**src/rtl/noc_pkg.sv**
```systemverilog
// Shared mesh-router definitions: flit types, port indices, idle select code
// and small helpers used by the schedulers and pickers.
package noc_pkg;

  localparam int NUM_PORTS = 5;

  localparam logic [2:0] PORT_N = 3'd0;
  localparam logic [2:0] PORT_S = 3'd1;
  localparam logic [2:0] PORT_W = 3'd2;
  localparam logic [2:0] PORT_E = 3'd3;
  localparam logic [2:0] PORT_L = 3'd4;

  // Crossbar select value that makes the mux output zero
  localparam logic [2:0] SEL_IDLE = 3'b111;

  typedef enum logic [1:0] {
    FT_BODY   = 2'b00,
    FT_TAIL   = 2'b01,
    FT_HEAD   = 2'b10,
    FT_SINGLE = 2'b11
  } flit_type_t;

  typedef enum logic {
    ST_IDLE   = 1'b0,
    ST_LOCKED = 1'b1
  } sched_state_t;

  // Reduce a value in 0..9 to 0..4 (port index arithmetic modulo 5)
  function automatic logic [2:0] wrap5(input logic [3:0] v);
    return (v >= 4'd5) ? 3'(v - 4'd5) : v[2:0];
  endfunction

  // HEAD and SINGLE both open a packet; they share the set MSB
  function automatic logic starts_pkt(input logic [1:0] t);
    return t[1];
  endfunction

endpackage

```
**src/rtl/output_port_scheduler_if.sv**
```systemverilog
// Request/grant bundle between input buffers, scheduler, crossbar and
// credit counter for one router output.
interface output_port_scheduler_if;
  logic [4:0] req_i;
  logic [9:0] flit_type_i;
  logic       credit_i;
  logic [2:0] sel_o;
  logic [4:0] read_o;
  logic       cc_dec_o;
  logic       valid_o;

  modport master (
    output req_i, flit_type_i, credit_i,
    input  sel_o, read_o, cc_dec_o, valid_o
  );

  modport slave (
    input  req_i, flit_type_i, credit_i,
    output sel_o, read_o, cc_dec_o, valid_o
  );
endinterface

```
**src/rtl/rr_pick5.sv**
```systemverilog
// Combinational 5-way round-robin picker: first requester at or after ptr.
module rr_pick5
  import noc_pkg::*;
(
  input  logic [4:0] req,
  input  logic [2:0] ptr,
  output logic [2:0] gnt_idx,
  output logic       any
);

  logic [2:0]           cand_idx [NUM_PORTS];
  logic [NUM_PORTS-1:0] cand_req;

  // Rotate the request vector so offset 0 is the current priority holder
  for (genvar gi = 0; gi < NUM_PORTS; gi++) begin : g_rot
    assign cand_idx[gi] = wrap5({1'b0, ptr} + 4'(gi));
    assign cand_req[gi] = req[cand_idx[gi]];
  end

  // Scan from the far end so the lowest rotated offset wins
  always_comb begin
    gnt_idx = 3'd0;
    any     = 1'b0;
    for (int k = NUM_PORTS - 1; k >= 0; k--) begin
      if (cand_req[k]) begin
        gnt_idx = cand_idx[k];
        any     = 1'b1;
      end
    end
  end

endmodule

```
**src/rtl/output_port_scheduler.sv**
```systemverilog
// Wormhole scheduler for one router output: round-robin grant on HEAD/SINGLE,
// then hold the crossbar on the winner until its TAIL (or SINGLE) leaves.
module output_port_scheduler
  import noc_pkg::*;
#(
  parameter int FLIT_W = 16,
  parameter int CNT_W  = 16
) (
  input  logic                 clk,
  input  logic                 reset,
  output_port_scheduler_if.slave port_if,
  output logic                 busy_o,
  output logic                 err_o,
  output logic [CNT_W-1:0]     pkt_cnt_o
);

  // Flit type lives in the top two flit bits, so narrower flits are meaningless
  if (FLIT_W < 2) begin : g_bad_flit_w
    $error("output_port_scheduler: FLIT_W must be at least 2");
  end

  sched_state_t     state_q, state_d;
  logic [2:0]       owner_q, owner_d;
  logic [2:0]       rr_ptr_q, rr_ptr_d;
  logic             first_q, first_d;
  logic             err_q, err_d;
  logic [CNT_W-1:0] pkt_cnt_q, pkt_cnt_d;

  logic [1:0]           type_arr [NUM_PORTS];
  logic [NUM_PORTS-1:0] eligible;
  logic [NUM_PORTS-1:0] bad_idle;
  logic [2:0]           pick_idx;
  logic                 pick_any;
  flit_type_t           owner_type;
  logic                 xfer;
  logic                 proto_err;

  // Split the packed type bus and classify each head-of-line flit
  for (genvar gi = 0; gi < NUM_PORTS; gi++) begin : g_in
    assign type_arr[gi] = port_if.flit_type_i[2*gi +: 2];
    assign eligible[gi] = port_if.req_i[gi] & starts_pkt(type_arr[gi]);
    assign bad_idle[gi] = port_if.req_i[gi] & ~starts_pkt(type_arr[gi]);
  end

  rr_pick5 u_pick (
    .req     (eligible),
    .ptr     (rr_ptr_q),
    .gnt_idx (pick_idx),
    .any     (pick_any)
  );

  assign owner_type = flit_type_t'(type_arr[owner_q]);
  assign xfer       = (state_q == ST_LOCKED) & port_if.req_i[owner_q] & port_if.credit_i;
  // A packet must open on HEAD/SINGLE and never reopen mid-packet
  assign proto_err  = first_q ? ~starts_pkt(owner_type) : starts_pkt(owner_type);

  // Next-state, grant/lock control and the per-cycle crossbar/pop/credit pulses
  always_comb begin
    state_d          = state_q;
    owner_d          = owner_q;
    rr_ptr_d         = rr_ptr_q;
    first_d          = first_q;
    err_d            = err_q;
    pkt_cnt_d        = pkt_cnt_q;
    port_if.sel_o    = SEL_IDLE;
    port_if.read_o   = 5'b00000;
    port_if.cc_dec_o = 1'b0;
    port_if.valid_o  = 1'b0;

    case (state_q)
      ST_IDLE: begin
        // BODY/TAIL at a head-of-line while nobody owns the output is a lost packet start
        if (|bad_idle) err_d = 1'b1;
        // Grant only; the head flit moves in the following cycle
        if (pick_any && port_if.credit_i) begin
          state_d = ST_LOCKED;
          owner_d = pick_idx;
          first_d = 1'b1;
        end
      end
      ST_LOCKED: begin
        port_if.sel_o = owner_q;
        if (xfer) begin
          port_if.read_o   = 5'b00001 << owner_q;
          port_if.cc_dec_o = 1'b1;
          port_if.valid_o  = 1'b1;
          if (proto_err) begin
            // Forward anyway and keep the lock; the flag is sticky
            err_d   = 1'b1;
            first_d = 1'b0;
          end else if (owner_type == FT_TAIL || owner_type == FT_SINGLE) begin
            state_d   = ST_IDLE;
            rr_ptr_d  = wrap5({1'b0, owner_q} + 4'd1);
            pkt_cnt_d = pkt_cnt_q + CNT_W'(1);
          end else begin
            first_d = 1'b0;
          end
        end
      end
      default: state_d = ST_IDLE;
    endcase
  end

  // State and bookkeeping registers with synchronous reset
  always_ff @(posedge clk) begin
    if (reset) begin
      state_q   <= ST_IDLE;
      owner_q   <= 3'd0;
      rr_ptr_q  <= 3'd0;
      first_q   <= 1'b0;
      err_q     <= 1'b0;
      pkt_cnt_q <= '0;
    end else begin
      state_q   <= state_d;
      owner_q   <= owner_d;
      rr_ptr_q  <= rr_ptr_d;
      first_q   <= first_d;
      err_q     <= err_d;
      pkt_cnt_q <= pkt_cnt_d;
    end
  end

  assign busy_o    = (state_q == ST_LOCKED);
  assign err_o     = err_q;
  assign pkt_cnt_o = pkt_cnt_q;

endmodule

```
**src/flat_wrapper.sv**
```systemverilog
// flat-port wrapper written by rule: the top's interface ports become plain ports
module output_port_scheduler_flat import noc_pkg::*;
#(
  parameter int FLIT_W = 16,
  parameter int CNT_W  = 16
)
  (clk, reset, busy_o, err_o, pkt_cnt_o, port_if_req_i, port_if_flit_type_i, port_if_credit_i, port_if_sel_o, port_if_read_o, port_if_cc_dec_o, port_if_valid_o);
  output_port_scheduler_if port_if_i ();
  input  logic clk;
  input  logic reset;
  output logic busy_o;
  output logic err_o;
  output logic [CNT_W-1:0] pkt_cnt_o;
  input wire logic [$bits(port_if_i.req_i)-1:0] port_if_req_i;
  input wire logic [$bits(port_if_i.flit_type_i)-1:0] port_if_flit_type_i;
  input wire logic [$bits(port_if_i.credit_i)-1:0] port_if_credit_i;
  output wire logic [$bits(port_if_i.sel_o)-1:0] port_if_sel_o;
  output wire logic [$bits(port_if_i.read_o)-1:0] port_if_read_o;
  output wire logic [$bits(port_if_i.cc_dec_o)-1:0] port_if_cc_dec_o;
  output wire logic [$bits(port_if_i.valid_o)-1:0] port_if_valid_o;
  assign port_if_i.req_i = port_if_req_i;
  assign port_if_i.flit_type_i = port_if_flit_type_i;
  assign port_if_i.credit_i = port_if_credit_i;
  assign port_if_sel_o = port_if_i.sel_o;
  assign port_if_read_o = port_if_i.read_o;
  assign port_if_cc_dec_o = port_if_i.cc_dec_o;
  assign port_if_valid_o = port_if_i.valid_o;
  output_port_scheduler #(.FLIT_W(FLIT_W), .CNT_W(CNT_W)) u_core (.clk(clk), .reset(reset), .port_if(port_if_i), .busy_o(busy_o), .err_o(err_o), .pkt_cnt_o(pkt_cnt_o));
endmodule
```
**config.mk**
```make
export PLATFORM = asap7
export DESIGN_NAME = output_port_scheduler_flat
export DESIGN_NICKNAME = d
export VERILOG_FILES = /design/src/rtl/noc_pkg.sv /design/src/rtl/output_port_scheduler_if.sv /design/src/rtl/rr_pick5.sv /design/src/rtl/output_port_scheduler.sv /design/src/flat_wrapper.sv
export SDC_FILE = /design/constraint.sdc
export NUM_CORES = 1
export LEC_CHECK = 0
export ABC_AREA = 1
export BUFFER_PORTS_ARGS = -buffer_cell BUFx3_ASAP7_75t_R
export CAP_MARGIN = 5
export CORE_MARGIN = 1.2
export CORE_UTILIZATION = 30
export CORNER = TC
export DETAILED_ROUTE_END_ITERATION = 6
export SLEW_MARGIN = 20
export SYNTH_ARGS = -nofsm -noshare
export SYNTH_HDL_FRONTEND = slang
export SYNTH_SLANG_ARGS = --single-unit
```
**constraint.sdc**
```tcl
# times in ps, capacitances in fF
create_clock -name clk -period 637 [get_ports clk]
set_input_delay 31.85 -clock clk [delete_from_list [all_inputs] [get_ports clk]]
set_output_delay 31.85 -clock clk [all_outputs]
set_load 0.5 [all_outputs]
```
==> results of run 1 <==
-- worst max-delay path: stages, from the launching register on --
cell      delay, ps
DFFHQNx1         87
INVx3            26
NOR2x1           24
AO22x1           36
OA21x2           24
AO21x2           34
NAND2x2          24
NOR2x2           52
INVx3            62
NAND2x1          19
AOI21x1          15
-- layout by cell type (no fill, tap or decap), types with 8 or more instances in the layout --
cell type,instances
AND3x1,12
AND2x2,12
OA21x2,8
BUFx3,45
NOR2x1,39
XOR2x2,16
AOI21x1,47
DFFHQNx1,25
INVx1,52
OAI21x1,27
NAND2x1,71
-- through the flow --
| stage | std cells | power [uW] |
|---|---|---|
| after floorplan | 358 | 93.8 |
| after detailed placement | 472 | 102 |
| after global placement | 472 | 102 |
| after CTS | 476 | 127 |
| final | 476 | 127 |
| after global routing | 476 | 131 |
-- state kept, by name (all words and copies together) (netlist names) --
signal and cells:
u_core.pkt_cnt_o 16, u_core.owner_q 3, u_core.rr_ptr_q 3, u_core.busy_o 1, u_core.err_o 1, u_core.first_q 1
-- per-layer routing --
layer | GRT usage (%) | share of wire (%) | vias to the layer above | wire (um)
M4 | 1.48 | 7.2 | 27 | 57
M2 | 12.5 | 42 | 1560 | 334
M3 | 9.86 | 48 | 134 | 379
M1 | - | - | 1205 | -
M5 | 1.24 | 3.4 | 0 | 27
M7 | 0 | 0 | - | 0
M6 | 0 | 0 | 0 | 0
-- kinds of logic after synthesis --
group / share of synthesized area (%)
AND/OR/NAND/NOR: 35.1
buffers and inverters: 10.4
flip-flops: 18.7
AO/OA/AOI/OAI: 28.4
XOR/XNOR: 7.40
-- cell type report --
type / count / area share (%)
clock buffers: 3 / 0.690
well taps: 82 / 5.39
repair buffers: 45 / 8.88
flip-flops and latches: 25 / 16.4
clock inverters: 1 / 0.263
inverters: 57 / 5.95
multi-input cells: 263 / 62.4
-- report_power, final --
part | switching (uW) | total, uW | internal, uW
logic | 28.0 | 47.8 | 19.8
clock network | 16.5 | 26.3 | 9.78
registers | 3.61 | 52.5 | 48.9
-- final timing paths --
path	start	endpoint	slack (ps)
min	port_if_credit_i	u_core.first_q	9
min reg2reg	u_core.first_q	u_core.first_q	69
max reg2reg	u_core.owner_q[0]	u_core.pkt_cnt_o[15]	214
max	u_core.owner_q[0]	u_core.pkt_cnt_o[15]	214
==> run metrics, run 1 <==
Fin. Hold Viols=0; Core ar.=126 um2; CP endpoint kind=flop; htree depth=1; Num CTS Buffers=3; initial core utilization=31.1%; Max Fclk=2.36 GHz; VDD IR max=1070 uV; IO buf count=45; fin util=35.3%; slew of the pin with the lowest slew margin=157 ps; Die W=13.8 um; buffer levels on the longest clock path=2; clock sink total=25; first-pass GRT wire length=1320 um; Pre-antenna DRT Iters=2; Hold Buf Count CTS=0; Hold Path Depth=4; routed vias/inst=6.15; Synth area leader=DFFHQNx1; gr usage total=5.15%; Leakage=0.0416 uW; # diodes=0; RSZ-0062 raised after global routing=false; nets=413; Syn Inst Count=358; Commonest cells post-synth=NAND2x1 (71), INVx1 (52), AOI21x1 (47); most common cell in the netlist=NAND2x1; root buf cell=BUFx4; crit path DAT=466 ps; Yosys reg bits=25; post-route ant nets=0; DP HPWL=647 um; Fill cells=645; Placed Area=43.9 um2; Worst Path Required=680 ps; Avg Inst Size Synth=0.109 um2; share of post-route cells with drive strength above 1=24.9%; Synth async-reset ratio=0%; Tmin final=423 ps; syn_nets=376; area share of the largest cell type after synthesis=18.7%; clk_skew=2.17 ps; Top FF cell, synth=DFFHQNx1; synthesis-to-finish area growth=13.7%; startpoint types=flop; Synth area leaders=DFFHQNx1 (19%), NAND2x1 (16%), AOI21x1 (14%); largest net degree at the start of global routing=22; final hold slack=8.88 ps; design area=44.4 um2; Setup Viol. Count Final=0; mean routed wirelength per cell=1.67 um; outcome=complete, no violations; sequential element share of the synthesized area=18.7%; chip height=13.8 um; Clk pin slew, worst setup/hold paths=29 ps; Netlist cell types=31; Post-CTS Repair Setup Buffers=0; RD Place Congestion=0.563; final WL=797 um; Boundary Pins=46; pwr dens=2850 nW/um2; residual DRC count=0; drt initial violations=56; cells on worst reg2reg path=10; GRT overflow=0; dpl ws=216 ps; CTS tree=done; area of the mapped netlist=39.0 um2; Vias=2926; worst skew pair latency=55 ps; CP max FO=21; FP Rows=41; Seq. cell area=7.29 um2; Yosys warnings=1; die area=191 um2; area of the multi-input gates=27.7 um2; Max Slew Vio Count=0; Hold Path Class=in2reg; setup TNS=0 ps; fin crit share=66.4%; final setup margin=214 ps; Max Cap Viol=0; crit path kind=reg2reg; vias in the first global route=2816; post-cts resize count=0; Max-slew headroom=51.0%
Note: power is estimated with default switching activity, not from simulation.
==> inputs of run 2 (changes only) <==
==> constraint.sdc (replaced) <==
# times in ps, capacitances in fF
create_clock -name clk -period 415 [get_ports clk]
set_input_delay 20.75 -clock clk [delete_from_list [all_inputs] [get_ports clk]]
set_output_delay 20.75 -clock clk [all_outputs]
set_load 0.5 [all_outputs]
==> run metrics, run 2 (synthesis gave the netlist of run 1 again) <==
outcome=complete, no violations; chip height=13.8 um; DP HPWL=673 um; Worst Path Required=394 ps; area of the multi-input gates=27.7 um2; Pre-antenna DRT Iters=2; CP Cell Sequence=INVx3, NOR2x1, AO22x1, OA21x2, AO21x2, NAND2x2, INVx1, AND3x1, BUFx3; synthesis-to-finish area growth=15.2%; gr usage total=5.15%; GRT overflow=0; commonest cells after routing, fill and taps aside=NAND2x1 (71), INVx1 (52), BUFx3 (50); slew of the pin with the lowest slew margin=98.8 ps; first-pass GRT wire length=1310 um; RD Place Congestion=0.550; clock sink total=25; drt initial violations=32; Top Family by Delay on Critical Path=compound AO/OA/AOI/OAI gates; # diodes=0; Crit path buffers/inverters=3; share of post-route cells with drive strength above 1=26.2%; Boundary Pins=46; crit path kind=reg2out; CP max FO=7; Vias=2957; commonest non-fill, non-tap cell in the layout=NAND2x1; Setup Viol. Count Final=0; CP peak stage delay=86 ps; Num CTS Buffers=3; residual DRC count=0; post-cts resize count=0; worst skew pair latency=55 ps; nets=420; VDD IR max=1140 uV; initial core utilization=31.1%; die area=191 um2; startpoint types=flop; vias in the first global route=2780; Max-slew headroom=69.1%; Clk pin slew, worst setup/hold paths=27 ps; Seq. cell area=7.29 um2; CTS tree=done; Leakage=0.0430 uW; FP Rows=41; Max Fclk=2.54 GHz; fin crit share=94.9%; CP endpoint kind=output port; Post-CTS Repair Setup Buffers=0; routed vias/inst=6.12; post-route ant nets=0; Tmin final=394 ps; htree depth=1; IO buf count=45; buffer levels on the longest clock path=2; setup TNS=0 ps; root buf cell=BUFx4; highest-delay cell along the critical path=DFFHQNx1; pwr dens=4290 nW/um2; Max Cap Viol=0; clk_skew=2.67 ps; Max Slew Vio Count=0; final WL=814 um; Die W=13.8 um; crit path DAT=373 ps; Hold Path Class=in2reg; final hold slack=1.49 ps; mean routed wirelength per cell=1.69 um; Fin. Hold Viols=0; Core ar.=126 um2; RSZ-0062 raised after global routing=false; largest net degree at the start of global routing=22; Fill cells=632; flip-flop count of the largest register after layout=16
==> run 2: per-stage QoR <==
step | total power (uW) | utilization (%) | instances | cell area, um2 | setup WS, ps
global placement | 158 | 35.5 | 478 | 44.5 | 34.6
detailed placement | 158 | 35.5 | 478 | 44.5 | 35.2
global route | 200 | 35.8 | 483 | 45.0 | 4.53
finish | 193 | 35.8 | 483 | 45.0 | 21.1
CTS | 194 | 35.8 | 483 | 45.0 | 21.2
floorplan | 144 | - | 358 | 39.0 | 86.5
==> run 2: final timing paths <==
check	from	endpoint	slack, ps	cells after the start
hold / removal	reset	u_core.pkt_cnt_o[7]	1	2
setup reg to reg	u_core.owner_q[0]	u_core.pkt_cnt_o[5]	35	10
setup / recovery	u_core.owner_q[0]	port_if_read_o[2]	21	9
hold reg to reg	u_core.first_q	u_core.first_q	70	3
==> run 2: repair_timing <==
action                                 4_1_cts  5_1_grt
hold buffers                                 1        0
setup endpoints to repair                    0        0
endpoints found under the hold margin        1        0
==> run 2: cell type report <==
cell class / count / share of cell area (%)
Inverter: 57 / 5.87
Sequential cell: 25 / 16.2
Clock buffer: 4 / 0.843
Timing Repair Buffer: 52 / 10.2
Tap cell: 82 / 5.32
Multi-Input combinational cell: 263 / 61.5
==> run 2: routing by layer <==
layer / vias to the layer above / wire (um) / global-route usage, %
M7: - / 0 / 0
M5: 0 / 24 / 1.18
M4: 27 / 65 / 1.48
M6: 0 / 0 / 0
M3: 147 / 372 / 9.75
M2: 1564 / 351 / 12.7
M1: 1219 / - / -
==> run 2: power breakdown <==
group / switching [uW] / total [uW] / internal (uW)
Sequential: 4.14 / 79.2 / 75.1
Combinational: 44.6 / 75.8 / 31.2
Clock: 22.4 / 38.0 / 15.6
==> run 2: worst register-to-register path: cells and delay by family (launching register included) <==
kind                   cells  stage delay, ps
AOI/OAI and AO/OA          4             108
buffers and inverters      2              72
DFF                        1              86
and+or+nand+nor            4             101
==> inputs of run 3 (changes only) <==
--- a/config.mk
+++ b/config.mk
@@ -5,7 +5,6 @@
 export SDC_FILE = /design/constraint.sdc
 export NUM_CORES = 1
 export LEC_CHECK = 0
-export ABC_AREA = 1
 export BUFFER_PORTS_ARGS = -buffer_cell BUFx3_ASAP7_75t_R
 export CAP_MARGIN = 5
 export CORE_MARGIN = 1.2
==> constraint.sdc (replaced) <==
# times in ps, capacitances in fF
create_clock -name clk -period 460 [get_ports clk]
set_input_delay 23 -clock clk [delete_from_list [all_inputs] [get_ports clk]]
set_output_delay 23 -clock clk [all_outputs]
set_load 0.5 [all_outputs]
==> run metrics, run 3 <==
slew of the pin with the lowest slew margin=138 ps; Synth area leader=DFFHQNx1; first-pass GRT wire length=1130 um; nets=344; Max Fclk=2.47 GHz; root buf cell=BUFx2; crit path kind=reg2out; Max Slew Vio Count=0; pwr dens=4070 nW/um2; post-route ant nets=0; clk_skew=5.57 ps; Post-CTS Repair Setup Buffers=0; Tmin final=405 ps; M3 Wirelength=346 um; XOR/XNOR Fraction of Synth Area=2.45%; cells on worst reg2reg path=8; syn_nets=307; Max Cap Viol=0; Top FF cell, synth=DFFHQNx1; worst skew pair latency=51 ps; RSZ-0062 raised after global routing=false; vias in the first global route=2482; highest-delay cell along the critical path=DFFHQNx1; CP max FO=10; CP peak stage delay=97 ps; die area=165 um2; Max-slew headroom=56.9%; CTS tree=done; M4 wire length=43 um; startpoint types=flop; hold wc startpoint=reset; largest net degree at the start of global routing=20; area share of the largest cell type after synthesis=22.3%; Hold Path Depth=3; Commonest cells post-synth=INVx1 (35), NAND2x1 (27), DFFHQNx1 (25); reg2reg start=u_core.owner_q[0]; crit path DAT=382 ps; commonest non-fill, non-tap cell in the layout=BUFx3; chip height=12.8 um; Core ar.=106 um2; Pre-antenna DRT Iters=3; Synth async-reset ratio=0%; largest family of logic cells by synthesized area=simple AND/OR/NAND/NOR gates; initial core utilization=30.8%; drt initial violations=60; FF-to-FF End=u_core.pkt_cnt_o[4]; Netlist cell types=40; simple-gate share of the synthesized area=33.2%; clock sink total=25; share of post-route cells with drive strength above 1=34.5%; area of the mapped netlist=32.7 um2; Leakage=0.0357 uW; final hold slack=1.63 ps; area share of fa/ha/maj cells after synthesis=0.401%; CP endpoint kind=output port; # diodes=0; worst reg2reg setup slack=56 ps; Worst Path Required=437 ps; post-cts resize count=0; post-synthesis compound-gate area fraction=31.3%; fin crit share=88.1%; FP Rows=38; Hold Path Sink=u_core.first_q; Num CTS Buffers=3; Yosys warnings=1; CP Cell Sequence=INVx5, OA211x2, OA33x2, OR3x2, INVx1, AND4x1, BUFx3; most common cell in the netlist=INVx1; Vias=2660; Synth area leaders=DFFHQNx1 (22%), OAI21x1 (7.5%), NAND2x1 (7.2%); Avg Inst Size Synth=0.113 um2; Syn Inst Count=289; synthesis-to-finish area growth=16.3%; residual DRC count=0; GRT overflow=0; setup TNS=0 ps; Die W=12.8 um; flip-flop count of the largest register after layout=16; outcome=complete, no violations; Hold Path Class=in2reg; Boundary Pins=46; routed vias/inst=6.63; Clk pin slew, worst setup/hold paths=43 ps; IO buf count=45; gr usage total=5.08%; DP HPWL=568 um; Fin. Hold Viols=0; Hold Buf Count CTS=1; Yosys reg bits=25; htree depth=1; Setup Viol. Count Final=0; VDD IR max=1710 uV; M2 Wirelength=292 um; mean routed wirelength per cell=1.76 um; RD Place Congestion=0.499; sequential element share of the synthesized area=22.3%; commonest cells after routing, fill and taps aside=BUFx3 (51), INVx1 (35), NAND2x1 (27); buffer levels on the longest clock path=2; final WL=704 um
[run 3: cell types whose count changed in the layout (fill, tap and decap cells not counted), moves of 7 or more]
| cell | delta |
|---|---|
| NAND2x1 | -44 |
| AOI21x1 | -41 |
| NOR2x1 | -29 |
| OR3x1 | +18 |
| INVx1 | -17 |
| XOR2x2 | -15 |
| OA211x2 | +14 |
| AO21x1 | +9 |
| OR4x1 | +7 |
[run 3: layer usage]
metal	vias to the layer above	GRT usage [%]	share of wire, %
M1	1108	-	-
M2	1410	11.6	41
M3	108	10.5	49
M4	34	1.25	6.1
M5	0	1.14	3.0
M6	0	0	0
M7	-	0	0
[run 3: kinds of logic (layout without fill, tap and decap cells)]
logic type / after synthesis / in the layout
fa+ha+maj: 1 / 1
xor+xnor: 5 / 5
compound gates: 84 / 84
buf+inv: 57 / 93
simple gates: 117 / 117
flops: 25 / 25
[run 3: power breakdown]
group | internal (uW) | total [uW] | switching [uW] | leakage (uW)
Combinational | 27.1 | 56.3 | 29.2 | 0.0299
Clock | 8.91 | 28.2 | 19.3 | 0.000273
Sequential | 66.8 | 70.6 | 3.77 | 0.00551
Total | 103 | 155 | 52.3 | 0.0357
[run 3: metrics by stage]
| stage | total power (uW) | cell area [um2] | util (%) | cells | worst slack (ps) |
|---|---|---|---|---|---|
| after floorplan | 118 | 32.7 | - | 289 | 104 |
| after global placement | 129 | 37.7 | 35.5 | 396 | 63.1 |
| after detailed placement | 130 | 37.7 | 35.5 | 396 | 58.1 |
| after CTS | 156 | 38.1 | 35.8 | 401 | 55.1 |
| after global routing | 160 | 38.1 | 35.8 | 401 | 43.4 |
| final | 155 | 38.1 | 35.8 | 401 | 54.8 |
[run 3: critical path, delay by kind of cell (launching register included)]
| kind | cells | cell delay, ps |
|---|---|---|
| AOI/OAI and AO/OA | 2 | 87 |
| buffers and inverters | 3 | 64 |
| and+or+nand+nor | 2 | 79 |
| DFF | 1 | 97 |
[run 3: final cells by class]
class	count	area [um2]
inverter	37	1.69
clock buffer	4	0.292
timing repair buffer	52	4.53
fill	537	68.3
tap	76	2.22
multi-input combinational	207	22.1
sequential	25	7.29
[run 3: worst max path at each step]
stage / startpoint / to / cells past startpoint
6_report: u_core.owner_q[0] / port_if_read_o[4] / 7
5_1_grt: u_core.owner_q[0] / u_core.pkt_cnt_o[4] / 8
4_1_cts: u_core.owner_q[0] / port_if_read_o[1] / 7
3_5_place_dp: u_core.owner_q[0] / u_core.pkt_cnt_o[4] / 8
3_3_place_gp: u_core.owner_q[0] / u_core.pkt_cnt_o[4] / 8
2_1_floorplan: u_core.owner_q[0] / u_core.pkt_cnt_o[3] / 9
